===== src/rtl/input_pkg.sv =====
// Shared definitions for the player-input front end: command codes, key indices
// and the seed LFSR constants (used when INPUT_CONTROLLER_SEED_EN is defined).
package input_pkg;

  typedef enum logic [1:0] {
    HIT     = 2'd0,
    STAND   = 2'd1,
    DEAL    = 2'd2,
    NEWGAME = 2'd3
  } cmd_t;

  localparam int unsigned KEY_HIT     = 0;
  localparam int unsigned KEY_STAND   = 1;
  localparam int unsigned KEY_DEAL    = 2;
  localparam int unsigned KEY_NEWGAME = 3;

  localparam logic [15:0] LFSR_RESET = 16'hACE1;
  // Right-shifting Galois form of taps 16,14,13,11
  localparam logic [15:0] LFSR_TAPS  = 16'hB400;

  function automatic logic [15:0] lfsrNext(input logic [15:0] s);
    return (s >> 1) ^ (s[0] ? LFSR_TAPS : '0);
  endfunction

endpackage


===== src/rtl/key_debouncer.sv =====
// One push-button: SYNC_STAGES-deep synchroniser followed by a four-state debounce
// FSM that reports the debounced level and a one-cycle strobe on each accepted press.
module key_debouncer #(
  parameter int unsigned DEBOUNCE_CYCLES = 500000,
  parameter int unsigned SYNC_STAGES     = 2
) (
  input  logic clk,
  input  logic rst_n,
  input  logic raw_n,
  output logic held,
  output logic press_strobe
);

  localparam int unsigned CW = (DEBOUNCE_CYCLES > 1) ? $clog2(DEBOUNCE_CYCLES) : 1;
  localparam logic [CW-1:0] TERMINAL = CW'(DEBOUNCE_CYCLES - 1);

  typedef enum logic [1:0] {RELEASED, PRESS_WAIT, HELD, RELEASE_WAIT} dbState_t;

  dbState_t               state;
  logic [SYNC_STAGES-1:0] syncQ;
  logic [CW-1:0]          count;
  logic                   level;

  assign level = ~syncQ[SYNC_STAGES-1];

  always_ff @(posedge clk or negedge rst_n) begin
    if (!rst_n) begin
      syncQ        <= '1;
      state        <= RELEASED;
      count        <= '0;
      held         <= 1'b0;
      press_strobe <= 1'b0;
    end else begin
      syncQ        <= {syncQ[SYNC_STAGES-2:0], raw_n};
      press_strobe <= 1'b0;
      case (state)
        RELEASED: if (level) begin
          state <= PRESS_WAIT;
          count <= '0;
        end
        PRESS_WAIT: begin
          if (!level) begin
            state <= RELEASED;
          end else if (count == TERMINAL) begin
            state        <= HELD;
            held         <= 1'b1;
            press_strobe <= 1'b1;
          end else begin
            count <= count + 1'b1;
          end
        end
        HELD: if (!level) begin
          state <= RELEASE_WAIT;
          count <= '0;
        end
        RELEASE_WAIT: begin
          if (level) begin
            state <= HELD;
          end else if (count == TERMINAL) begin
            state <= RELEASED;
            held  <= 1'b0;
          end else begin
            count <= count + 1'b1;
          end
        end
        default: state <= RELEASED;
      endcase
    end
  end

endmodule


===== src/rtl/input_controller.sv =====
// Debounces KEY[3:0] and turns each accepted press into a game command held in a
// one-entry valid/ready buffer. Define INPUT_CONTROLLER_SEED_EN for the seed LFSR outputs.
module input_controller #(
  parameter int unsigned DEBOUNCE_CYCLES = 500000,
  parameter int unsigned SYNC_STAGES     = 2
) (
  input  logic        clk,
  input  logic        rst_n,
  input  logic [3:0]  key_n,
  input  logic        cmd_ready,
  output logic        cmd_valid,
  output logic [1:0]  cmd,
  output logic        cmd_dropped,
  output logic [3:0]  keys_held
`ifdef INPUT_CONTROLLER_SEED_EN
  ,
  output logic [15:0] seed,
  output logic        seed_valid
`endif
);

  import input_pkg::*;

  logic [3:0] strobe;
  logic       anyStrobe;
  logic       multiStrobe;
  logic       transfer;
  cmd_t       winner;
  cmd_t       pendingCmd;

  for (genvar k = 0; k < 4; k++) begin : gKey
    key_debouncer #(
      .DEBOUNCE_CYCLES(DEBOUNCE_CYCLES),
      .SYNC_STAGES    (SYNC_STAGES)
    ) uDebouncer (
      .clk         (clk),
      .rst_n       (rst_n),
      .raw_n       (key_n[k]),
      .held        (keys_held[k]),
      .press_strobe(strobe[k])
    );
  end

  always_comb begin
    anyStrobe   = |strobe;
    multiStrobe = (strobe & (strobe - 4'd1)) != 4'd0;
    winner      = HIT;
    if (strobe[KEY_NEWGAME])    winner = NEWGAME;
    else if (strobe[KEY_DEAL])  winner = DEAL;
    else if (strobe[KEY_STAND]) winner = STAND;
  end

  assign transfer = cmd_valid && cmd_ready;
  assign cmd      = pendingCmd;

  // A strobe that cannot load (buffer full, no transfer) is a drop, including the
  // NEWGAME overwrite, which replaces the pending entry and still flags the loss.
  always_ff @(posedge clk or negedge rst_n) begin
    if (!rst_n) begin
      cmd_valid   <= 1'b0;
      pendingCmd  <= HIT;
      cmd_dropped <= 1'b0;
    end else begin
      if (transfer && pendingCmd == NEWGAME) cmd_dropped <= 1'b0;
      if (anyStrobe) begin
        if (!cmd_valid || transfer) begin
          pendingCmd <= winner;
          cmd_valid  <= 1'b1;
        end else if (winner == NEWGAME && pendingCmd != NEWGAME) begin
          pendingCmd <= NEWGAME;
        end
        if (multiStrobe || (cmd_valid && !transfer)) cmd_dropped <= 1'b1;
      end else if (transfer) begin
        cmd_valid <= 1'b0;
      end
    end
  end

`ifdef INPUT_CONTROLLER_SEED_EN
  logic [15:0] lfsr;

  always_ff @(posedge clk or negedge rst_n) begin
    if (!rst_n) begin
      lfsr       <= LFSR_RESET;
      seed       <= '0;
      seed_valid <= 1'b0;
    end else begin
      lfsr       <= lfsrNext(lfsr);
      seed_valid <= transfer && pendingCmd == DEAL;
      if (transfer && pendingCmd == DEAL) seed <= lfsr;
    end
  end
`endif

endmodule


===== config.mk =====
export PLATFORM = ihp-sg13g2
export DESIGN_NAME = input_controller
export DESIGN_NICKNAME = d
export VERILOG_FILES = /design/src/rtl/input_pkg.sv /design/src/rtl/key_debouncer.sv /design/src/rtl/input_controller.sv
export SDC_FILE = /design/constraint.sdc
export NUM_CORES = 1
export LEC_CHECK = 0
export ABC_AREA = 1
export BUFFER_PORTS_ARGS = -buffer_cell sg13g2_buf_2
export CORE_AREA = 20 20 161 164
export CTS_CLUSTER_DIAMETER = 40
export DETAILED_ROUTE_END_ITERATION = 8
export DIE_AREA = 0 0 181 184
export HOLD_SLACK_MARGIN = 0.15
export MAX_ROUTING_LAYER = Metal4
export PLACE_DENSITY = 0.63
export SLEW_MARGIN = 10
export SYNTH_ARGS = -nofsm -noshare
export SYNTH_HDL_FRONTEND = slang
export SYNTH_SLANG_ARGS = --single-unit

===== constraint.sdc =====
create_clock -name clk -period 4.1 [get_ports clk]
set_input_delay 0.82 -clock clk [delete_from_list [all_inputs] [get_ports clk]]
set_output_delay 0.82 -clock clk [all_outputs]
set_load 0.05 [all_outputs]

==> results of run 1 <==
## cell type report
cell class | count | area (um^2)
fillers | 1108 | 9680
flip-flops and latches | 104 | 5090
multi-input cells | 364 | 3260
clock buffers | 17 | 749
inverters | 98 | 539
repair buffers | 38 | 301
clock inverters | 8 | 43.5
## routing by layer
metal	routed length, um	global-route usage [%]	share of wire, %
Metal2	7090	13.9	55
Metal3	5780	8.88	44
Metal4	110	0.0137	0.85
Metal5	0	-	0
## registers in the layout (all words and copies together) (netlist names)
signal,cells
gKey.uDebouncer.syncQ,8
gKey.uDebouncer.held,4
cmd,2
cmd_dropped,1
gKey.uDebouncer.state,8
cmd_valid,1
gKey.uDebouncer.count,76
gKey.uDebouncer.press_strobe,4
## power by group through the flow
stage          logic, uW  clock network, uW  registers, uW
2_1_floorplan       46.7                  0           1450
3_3_place_gp        74.0                  0           1450
3_5_place_dp        76.2                  0           1450
4_1_cts             77.0                898           1440
5_1_grt             86.9                935           1440
6_report            75.6                880           1440
## worst register-to-register path, stage by stage (launching register included)
cell and delay (ns):
dfrbpq_1 0.21, nand2_2 0.08, nor3_2 0.16, nand3_1 0.15, nor2b_2 0.07, nand3_1 0.13, nor3_2 0.14, nand4_1 0.21
nor3_2 0.19, nand2_2 0.10, nor2b_2 0.11, nand3_1 0.09, nor2b_1 0.09
## cells in the mapped netlist
cell type / number
and2_1: 4
nand2b_1: 4
o21ai_1: 21
a21oi_2: 1
nor2_2: 4
a22oi_1: 3
mux2_1: 2
xnor2_1: 5
nor4_1: 9
inv_2: 3
nand2_1: 59
xor2_1: 1
nand3_1: 29
inv_1: 95
a221oi_1: 2
a21oi_1: 35
nor2_1: 91
nor3_2: 7
nor2b_1: 15
nand3b_1: 1
nand4_1: 12
buf_1: 8
nand2_2: 7
nor2b_2: 3
nor4_2: 2
a21o_1: 1
buf_2: 1
nor3_1: 45
and3_1: 1
dfrbpq_1: 104
## cell families after synthesis
family,count (synthesis)
AND/OR/NAND/NOR,293
buffers and inverters,107
flip-flops,104
AO/OA/AOI/OAI,63
XOR/XNOR,6
multiplexers,2
## per-stage QoR
step | hold WS, ns | utilization, % | power (uW) | setup slack (ns) | area, um^2
detailed placement | 0.184 | 46.7 | 1530 | 2.13 | 9190
CTS | 0.190 | 50.8 | 2410 | 2.23 | 9990
global route | 0.195 | 50.8 | 2460 | 2.08 | 9990
global placement | 0.185 | 46.7 | 1520 | 2.16 | 9190
floorplan | 0.184 | - | 1490 | 2.56 | 8960
finish | 0.192 | 50.8 | 2390 | 2.27 | 9990
## worst max path at each step
stage / slack (ns) / end / start
3_5_place_dp: 2.13 / gKey[1].uDebouncer.state[1] / rst_n
5_1_grt: 2.08 / gKey[1].uDebouncer.count[18] / gKey[1].uDebouncer.count[0]
2_1_floorplan: 2.56 / gKey[1].uDebouncer.count[18] / gKey[1].uDebouncer.count[0]
3_3_place_gp: 2.16 / gKey[1].uDebouncer.state[1] / rst_n
4_1_cts: 2.23 / gKey[1].uDebouncer.count[18] / gKey[1].uDebouncer.count[0]
6_report: 2.27 / gKey[1].uDebouncer.count[18] / gKey[1].uDebouncer.count[0]
==> results by group, run 1 <==
Placed design
  – Dpl hpwl: 9.86 mm
  – Placed cells: 604
  – Buffers on Ports: 14
  – Final estimated routing congestion in global placement: 0.601

Critical path
  – Critical Path Fanout Max: 5
  – Reg2reg path depth: 12
  – CP max stage cell: dfrbpq_1
  – Crit. End Element: flop
  – Launch point of the worst reg-to-reg path: gKey[1].uDebouncer.count[0]
  – CP startpoint kind: flop
  – CP Data Required Time: 4.28 ns
  – Reg2reg end: gKey[1].uDebouncer.count[18]
  – Instance count on the critical path: 12
  – Crit-path max cell delay: 0.21 ns
  – Crit path cell chain: nand2_2 -> nor3_2 -> nand3_1 -> nor2b_2 -> nand3_1 -> nor3_2 -> nand4_1 -> nor3_2 -> nand2_2 -> nor2b_2 -> nand3_1 -> nor2b_1
  – CP arrival: 2.01 ns
  – CP Class: reg -> reg
  – Critical path buffers and inverters: 0
  – Top delay family on crit path: simple AND/OR/NAND/NOR gates
  – R2R setup slack: 2.27 ns

Timing
  – Worst clock skew: 0.00511 ns
  – RSZ-0062 raised after global routing: false
  – Worst relative slew slack: 87.6%
  – Fmax: 545 MHz
  – Tightest Pin Transition: 0.310 ns
  – TNS Setup: 0 ns
  – Fin crit period: 1.83 ns
  – Final setup vio count: 0
  – Final Max Tran Viols: 0
  – Max-fanout violation count: 1
  – Hold Vio Cnt, Final: 0
  – Final critical-path share of the clock period: 44.8%

Clocking
  – Gates resized, CTS repair: 0
  – CTS tree: done
  – Skew-Pair Late Insertion Delay: 0.30 ns
  – TritonCTS buffer count: 17
  – Hold buffer count at CTS: 0
  – Root Buffer: buf_8
  – Clk sinks: 104
  – Setup bufs post-CTS: 0
  – Clk pin slew, worst setup/hold paths: 0.03 ns
  – CTS HTree Levels: 4
  – Clock buffer depth: 2

Synth
  – Post-synth top area share: 56.9%
  – Proportion of synthesized area in mux cells: 0.405%
  – Main combinational cell family by area after synthesis: simple AND/OR/NAND/NOR gates
  – Syn nets: 582
  – Syn Inst Count: 575
  – Compound-Gate Fraction of Synth Area: 6.66%
  – Synth unique cells: 30
  – Syn Area/Cell: 15.6 um^2
  – Post-synth top area cell: dfrbpq_1
  – YS warnings: 1
  – Post-synthesis cell area: 8960 um^2
  – Sequential area share after synthesis: 56.9%
  – FF+latch count, synth: 104
  – Top cells by area, synth: dfrbpq_1, nor2_1, inv_1
  – Simple-gate share of the synthesized area: 28.3%
  – Post-synthesis share of cell area spent on xor and xnor gates: 0.972%

Power and ir drop
  – Clock Power Share: 36.8%
  – Logic pwr share: 3.2%
  – Maximum VDD drop: 4250 uV
  – Sw frac: 14.9%
  – Reg power frac: 60.1%
  – Pint: 2040 uW
  – Switch Pwr: 356 uW
  – Power Density: 240 nW/um^2
  – Leak: 0.657 uW

Layout
  – Share of post-route cells with drive strength above 1: 9.22%
  – Final nets: 630
  – Commonest non-fill, non-tap cells in the layout: dfrbpq_1, inv_1, nor2_1
  – Area growth from synthesis to layout: 11.5%
  – Finished Layout Cells: 629
  – Antenna diode count: 0
  – Commonest non-fill, non-tap cell in the layout: dfrbpq_1

Die
  – Vert. Die Dim: 184 um
  – Die area: 33300 um^2
  – Initial Util: 45.5%
  – DIE WIDTH: 181 um
  – I/O pin count: 15
  – Rows: 37
  – # Taps: 0
  – CORE AREA: 19700 um^2

Routing
  – Routed WL: 13.0 mm
  – Via count: 3744
  – DR iter-0 viols: 115
  – DRT Pass-1 Iters: 4
  – Drt via density: 5.95
  – Post-route ant nets: 0
  – Routed WL per cell: 20.6 um
  – Drt drc: 0

Global route
  – Grt total ovfl: 0
  – All-layer global routing usage: 7.73%
  – Antenna violations before repair: 0
  – Vias in the first global route: 3864
  – First-pass GRT wire length: 22.0 mm
  – Largest net degree at the start of global routing: 17

Run status
  – Failing checks: max-fanout violations
  – Status: finished, violations left

Worst hold path
  – Hold path cells: 0
  – Hold Path End: gKey[1].uDebouncer.syncQ[1]
  – Min-delay src: gKey[1].uDebouncer.syncQ[0]
  – Worst hold path class: reg -> reg

Job
  – MaxCap Viol Count: 0
Note: power is estimated with default switching activity, not from simulation.
==> run 2: changes to the inputs <==
--- a/config.mk
+++ b/config.mk
@@ -5,15 +5,15 @@
 export SDC_FILE = /design/constraint.sdc
 export NUM_CORES = 1
 export LEC_CHECK = 0
-export ABC_AREA = 1
+export ABC_AREA = 0
 export BUFFER_PORTS_ARGS = -buffer_cell sg13g2_buf_2
-export CORE_AREA = 20 20 161 164
+export CORE_AREA = 20 20 168 171
 export CTS_CLUSTER_DIAMETER = 40
 export DETAILED_ROUTE_END_ITERATION = 8
-export DIE_AREA = 0 0 181 184
+export DIE_AREA = 0 0 188 191
 export HOLD_SLACK_MARGIN = 0.15
 export MAX_ROUTING_LAYER = Metal4
-export PLACE_DENSITY = 0.63
+export PLACE_DENSITY = 0.62
 export SLEW_MARGIN = 10
 export SYNTH_ARGS = -nofsm -noshare
 export SYNTH_HDL_FRONTEND = slang
==> constraint.sdc (replaced) <==
create_clock -name clk -period 1.8 [get_ports clk]
set_input_delay 0.36 -clock clk [delete_from_list [all_inputs] [get_ports clk]]
set_output_delay 0.36 -clock clk [all_outputs]
set_load 0.05 [all_outputs]
==> run 2 against run 1 <==
Effect of this change: the run still ends with max-fanout violations unresolved; core utilization is 1.5 points lower; clock power is 130% higher; cell count is 1.6% higher; maximum frequency is 16% higher; sequential share of layout area is 3.5 points lower; final area is 7.5% higher; critical endpoint is now gKey[1].uDebouncer.held.
==> results by group, run 2 <==
Clocking
  – Setup bufs post-CTS: 0
  – CTS HTree Levels: 4
  – TritonCTS buffer count: 17
  – CTS tree: done
  – Clock buffer depth: 2
  – Gates resized, CTS repair: 0
  – Root Buffer: buf_8
  – Clk sinks: 104
  – Clk pin slew, worst setup/hold paths: 0.03 ns
  – Hold buffer count at CTS: 1
  – Skew-Pair Late Insertion Delay: 0.30 ns

Timing
  – Worst relative slew slack: 83.3%
  – Fin crit period: 1.58 ns
  – Final setup vio count: 0
  – RSZ-0062 raised after global routing: false
  – Final critical-path share of the clock period: 87.8%
  – Tightest Pin Transition: 0.418 ns
  – Fmax: 633 MHz
  – Slack of the critical path: 0.219 ns
  – Final Max Tran Viols: 0
  – Worst clock skew: 0.00807 ns
  – Max-fanout violation count: 1
  – Hold Vio Cnt, Final: 0
  – TNS Setup: 0 ns

Power and ir drop
  – Leak: 0.744 uW
  – Power Density: 512 nW/um^2
  – Maximum VDD drop: 5330 uV
  – Switch Pwr: 842 uW
  – Sw frac: 15.3%
  – Logic pwr share: 3.3%
  – Reg power frac: 60.2%
  – Clock Power Share: 36.6%
  – Pint: 4650 uW
  – Overall Power: 5490 uW

Worst hold path
  – Worst hold path class: in -> reg
  – Hold path cells: 2
  – Min-delay src: key_n[1]
  – Hold Path End: gKey[1].uDebouncer.syncQ[0]

Synth
  – Post-synthesis cell area: 9880 um^2
  – Post-synth top area cell: dfrbpq_1
  – Commonest cells in the netlist: dfrbpq_1, nor2_1, o21ai_1
  – Post-synth top area share: 51.6%
  – FF+latch count, synth: 104
  – Sequential area share after synthesis: 51.6%
  – Synth unique cells: 33
  – Syn Inst Count: 599
  – Syn Area/Cell: 16.5 um^2
  – Synth Flop Type: dfrbpq_1
  – Count leader, synth: dfrbpq_1
  – Syn nets: 606
  – YS warnings: 1
  – Top cells by area, synth: dfrbpq_1, o21ai_1, nor2_1

Die
  – I/O pin count: 15
  – Vert. Die Dim: 191 um
  – Rows: 39
  – Die area: 35900 um^2
  – Initial Util: 45.3%
  – CORE AREA: 21800 um^2
  – # Taps: 0
  – DIE WIDTH: 188 um

Global route
  – First-pass GRT wire length: 24.9 mm
  – Antenna violations before repair: 0
  – Largest net degree at the start of global routing: 17
  – Vias in the first global route: 4209
  – All-layer global routing usage: 7.99%
  – Grt total ovfl: 0

Critical path
  – CP Data Required Time: 1.97 ns
  – CP arrival: 1.75 ns
  – R2R setup slack: 0.22 ns
  – Reg2reg path depth: 6
  – Crit. End Element: flop
  – Critical Path Fanout Max: 8
  – Crit-path max cell delay: 0.39 ns
  – CP max stage cell: nand4_1
  – Instance count on the critical path: 6
  – Critical path buffers and inverters: 1
  – Top delay family on crit path: simple AND/OR/NAND/NOR gates
  – Launch point of the worst reg-to-reg path: gKey[1].uDebouncer.count[0]
  – CP Class: reg -> reg
  – Reg2reg end: gKey[1].uDebouncer.held
  – CP startpoint kind: flop
  – Crit path cell chain: nand4_1 -> or2_1 -> nor3_1 -> buf_1 -> nand2_1 -> a22oi_1

Routing
  – DRT Pass-1 Iters: 4
  – DR iter-0 viols: 209
  – Via count: 4160
  – Drt drc: 0
  – Post-route ant nets: 0
  – Routed WL: 14.6 mm
  – Routed WL per cell: 22.9 um
  – Drt via density: 6.51

Layout
  – Register area: 5090 um^2
  – Most flops, register: gKey.uDebouncer.count
  – Area growth from synthesis to layout: 8.61%
  – Top flop regs: gKey.uDebouncer.count: 76 flops, gKey.uDebouncer.state: 8 flops, gKey.uDebouncer.syncQ: 8 flops
  – Multi-input logic area: 4140 um^2
  – Share of post-route cells with drive strength above 1: 6.10%
  – Max reg flops: 76
  – Commonest non-fill, non-tap cell in the layout: dfrbpq_1
  – Final nets: 640
  – Antenna diode count: 0
  – Finished Layout Cells: 639
  – FILL cells: 1249
  – Fin util: 49.2%
  – Commonest non-fill, non-tap cells in the layout: dfrbpq_1, nor2_1, inv_1, o21ai_1, nand2_1

Job
  – MaxCap Viol Count: 0

Placed design
  – Final estimated routing congestion in global placement: 0.600
  – Pre-CTS WS: 0.247 ns
  – Dpl hpwl: 10.7 mm
  – Buffers on Ports: 14
  – Placed cells: 611

Run status
  – Failing checks: max-fanout violations
  – Status: finished, violations left
run 2: changes by cell type in the layout (fill, tap and decap cells not counted), sizes merged, moves of 15 or more:
cell / previous run / this run
a21oi: 36 / 21
inv: 106 / 56
nand2: 66 / 40
nor2: 95 / 67
nor3: 52 / 31
o21ai: 21 / 56
xor2: 1 / 19
run 2: final cells by class:
class	count	area share [%]
Clock buffer	17	6.98
Clock inverter	8	0.406
Inverter	48	2.43
Multi-Input combinational cell	408	38.5
Sequential cell	104	47.5
Timing Repair Buffer	54	4.16
run 2: worst max path at each step:
stage	endpoint	slack (ns)	startpoint
after CTS	gKey[1].uDebouncer.count[0]	0.24	gKey[1].uDebouncer.count[0]
after floorplan	gKey[2].uDebouncer.count[16]	0.61	gKey[2].uDebouncer.count[0]
after global routing	gKey[1].uDebouncer.count[0]	0.07	gKey[1].uDebouncer.count[0]
final	gKey[1].uDebouncer.held	0.22	gKey[1].uDebouncer.count[0]
after detailed placement	gKey[1].uDebouncer.count[14]	0.25	gKey[1].uDebouncer.count[0]
after global placement	gKey[0].uDebouncer.count[16]	0.32	gKey[0].uDebouncer.state[1]
run 2: per-layer routing:
metal / GRT usage (%) / routed length, um
Metal2: 14.8 / 8190
Metal3: 8.88 / 6190
Metal4: 0 / 234
Metal5: - / 0
run 2: kinds of logic (layout without fill, tap and decap cells):
group / count (synthesis) / count (layout) / synth area share (%)
flops: 104 / 104 / 51.6
mux: 14 / 14 / 2.57
simple gates: 260 / 260 / 24.4
buf+inv: 87 / 127 / 6.57
compound gates: 98 / 98 / 9.58
xor+xnor: 36 / 36 / 5.29
run 2: per-stage QoR:
step,hold slack (ns),area [um^2]
floorplan,0.184,9880
global placement,0.185,9890
detailed placement,0.185,9890
CTS,0.154,10700
global route,0.161,10700
finish,0.174,10700
run 2: power by group through the flow:
stage,registers [uW],clock network (uW),logic [uW]
detailed placement,3330,0,178
finish,3300,2010,181
CTS,3300,2050,181
global placement,3330,0,172
global route,3310,2130,205
floorplan,3310,0,129
==> run 3: changes to the inputs <==
--- a/config.mk
+++ b/config.mk
@@ -7,13 +7,16 @@
 export LEC_CHECK = 0
 export ABC_AREA = 0
 export BUFFER_PORTS_ARGS = -buffer_cell sg13g2_buf_2
+export CELL_PAD_IN_SITES_DETAIL_PLACEMENT = 1
+export CELL_PAD_IN_SITES_GLOBAL_PLACEMENT = 1
 export CORE_AREA = 20 20 168 171
 export CTS_CLUSTER_DIAMETER = 40
 export DETAILED_ROUTE_END_ITERATION = 8
 export DIE_AREA = 0 0 188 191
 export HOLD_SLACK_MARGIN = 0.15
 export MAX_ROUTING_LAYER = Metal4
-export PLACE_DENSITY = 0.62
+export PLACE_DENSITY = 0.74
+export SETUP_SLACK_MARGIN = 0.2
 export SLEW_MARGIN = 10
 export SYNTH_ARGS = -nofsm -noshare
 export SYNTH_HDL_FRONTEND = slang
==> run 3 against run 2 <==
Effect of this change: the run still ends with max-fanout violations unresolved; power up 0.29%; via count up 1.9%; first-iteration DRC count down 1.9%; sequential cell count unchanged; register-to-register slack better by 0.12 ns; clock power about the same; sequential share of layout area down 0.18 points; global-route usage up 1.1 points; largest cell class unchanged; largest power group unchanged.
==> results by group, run 3 (synthesis gave the netlist of run 2 again) <==
Timing
  – RSZ-0062 raised after global routing: false
  – Final setup vio count: 0
  – Tightest Pin Transition: 0.396 ns
  – Slack of the critical path: 0.344 ns
  – Final Max Tran Viols: 0
  – Worst clock skew: 0.00291 ns
  – Fmax: 687 MHz
  – Hold Vio Cnt, Final: 0
  – TNS Setup: 0 ns
  – Fin crit period: 1.46 ns
  – Final critical-path share of the clock period: 80.9%
  – Max-fanout violation count: 1
  – Worst relative slew slack: 84.2%

Layout
  – Final nets: 644
  – Top flop regs: gKey.uDebouncer.count: 76 flops, gKey.uDebouncer.state: 8 flops, gKey.uDebouncer.syncQ: 8 flops
  – Commonest non-fill, non-tap cells in the layout: dfrbpq_1, nor2_1, inv_1, o21ai_1, buf_1
  – Antenna diode count: 0
  – Commonest non-fill, non-tap cell in the layout: dfrbpq_1
  – Most flops, register: gKey.uDebouncer.count
  – FILL cells: 1436
  – Post-layout instance area: 10800 um^2
  – Max reg flops: 76
  – Area growth from synthesis to layout: 9.03%
  – Share of post-route cells with drive strength above 1: 6.22%

Run status
  – Failing checks: max-fanout violations
  – Status: finished, violations left

Clocking
  – CTS tree: done
  – TritonCTS buffer count: 17
  – Root Buffer: buf_8
  – CTS HTree Levels: 4
  – Skew-Pair Late Insertion Delay: 0.30 ns
  – Clk pin slew, worst setup/hold paths: 0.03 ns
  – Clk sinks: 104
  – Clock buffer depth: 2

Critical path
  – CP Class: reg -> reg
  – Reg2reg path depth: 6
  – Crit path cell chain: nand4_1 -> buf_1 -> nor4_2 -> nand4_1 -> xnor2_1 -> nor2_2
  – Worst path most repeated cell: nand4_1
  – Instance count on the critical path: 6
  – Critical path buffers and inverters: 1
  – Top delay family on crit path: simple AND/OR/NAND/NOR gates
  – CP startpoint kind: flop
  – CP max stage cell: nor4_2
  – Crit. End Element: flop
  – CP Data Required Time: 1.98 ns
  – Crit-path max cell delay: 0.38 ns
  – CP arrival: 1.64 ns
  – Critical Path Fanout Max: 8

Die
  – Initial Util: 45.3%
  – Vert. Die Dim: 191 um
  – CORE AREA: 21800 um^2
  – DIE WIDTH: 188 um
  – I/O pin count: 15
  – Rows: 39
  – Die area: 35900 um^2
  – # Taps: 0

Global route
  – Largest net degree at the start of global routing: 17
  – Antenna violations before repair: 0
  – Vias in the first global route: 4524
  – First-pass GRT wire length: 28.0 mm
  – All-layer global routing usage: 9.13%
  – Grt total ovfl: 0

Routing
  – Drt via density: 6.59
  – Routed WL per cell: 25.9 um
  – Post-route ant nets: 0
  – Routed WL: 16.6 mm
  – Drt drc: 0
  – DRT Pass-1 Iters: 4
  – Via count: 4239
  – DR iter-0 viols: 205

Power and ir drop
  – Maximum VDD drop: 7810 uV
  – Leak: 0.685 uW
  – Power Density: 511 nW/um^2

Placed design
  – Dpl hpwl: 12.4 mm
  – Final estimated routing congestion in global placement: 0.580
  – Placed Area: 9910 um^2
  – Buffers on Ports: 14
  – Pre-CTS WS: 0.326 ns

Worst hold path
  – Worst hold path class: in -> reg
  – Hold path cells: 2

Job
  – MaxCap Viol Count: 0
[run 3: cell types whose count changed in the layout (fill, tap and decap cells not counted), sizes merged]
cell and delta:
buf +4
[run 3: worst paths after layout]
check                                                  from                            to  slack [ns]
worst max-delay path            gKey[1].uDebouncer.count[0]  gKey[1].uDebouncer.count[14]        0.34
worst min-delay path                               key_n[1]   gKey[1].uDebouncer.syncQ[0]        0.17
worst max register to register  gKey[1].uDebouncer.count[0]  gKey[1].uDebouncer.count[14]        0.34
worst min register to register  gKey[2].uDebouncer.syncQ[0]   gKey[2].uDebouncer.syncQ[1]        0.19
max in group asynchronous                             rst_n   gKey[3].uDebouncer.count[0]        0.96
min in group asynchronous                             rst_n  gKey[2].uDebouncer.count[16]        0.32
[run 3: repair_timing]
action,4_1_cts,5_1_grt
endpoints found under the hold margin,3,0
endpoints found under the setup margin,0,4
hold buffers,3,0
setup buffers,0,1
resized for setup,0,1
[run 3: per-stage QoR]
stage	std cells	utilization [%]	hold WS, ns	total power (uW)
after floorplan	599	-	0.184	3440
after global placement	614	45.5	0.184	3500
after detailed placement	614	45.5	0.187	3520
after CTS	642	49.3	0.160	5560
after global routing	643	49.4	0.150	5670
final	643	49.4	0.172	5510
[run 3: layer usage]
layer,global-route usage [%],wire (um),vias to the layer above
Metal1,-,-,2225
Metal2,17.4,9690,1956
Metal3,9.78,6730,58
Metal4,0,215,0
Metal5,-,0,-
[run 3: layout make-up]
type / count / area, um^2 / area share (%)
Clock inverter: 8 / 43.5 / 0.404
Inverter: 48 / 261 / 2.43
Sequential cell: 104 / 5090 / 47.3
Timing Repair Buffer: 58 / 481 / 4.46
Multi-Input combinational cell: 408 / 4140 / 38.5
Clock buffer: 17 / 749 / 6.96
[run 3: power by group]
part           switching (uW)  internal, uW
clock network             676          1340
registers                68.8          3240
logic                     111          71.5
total                     856          4650
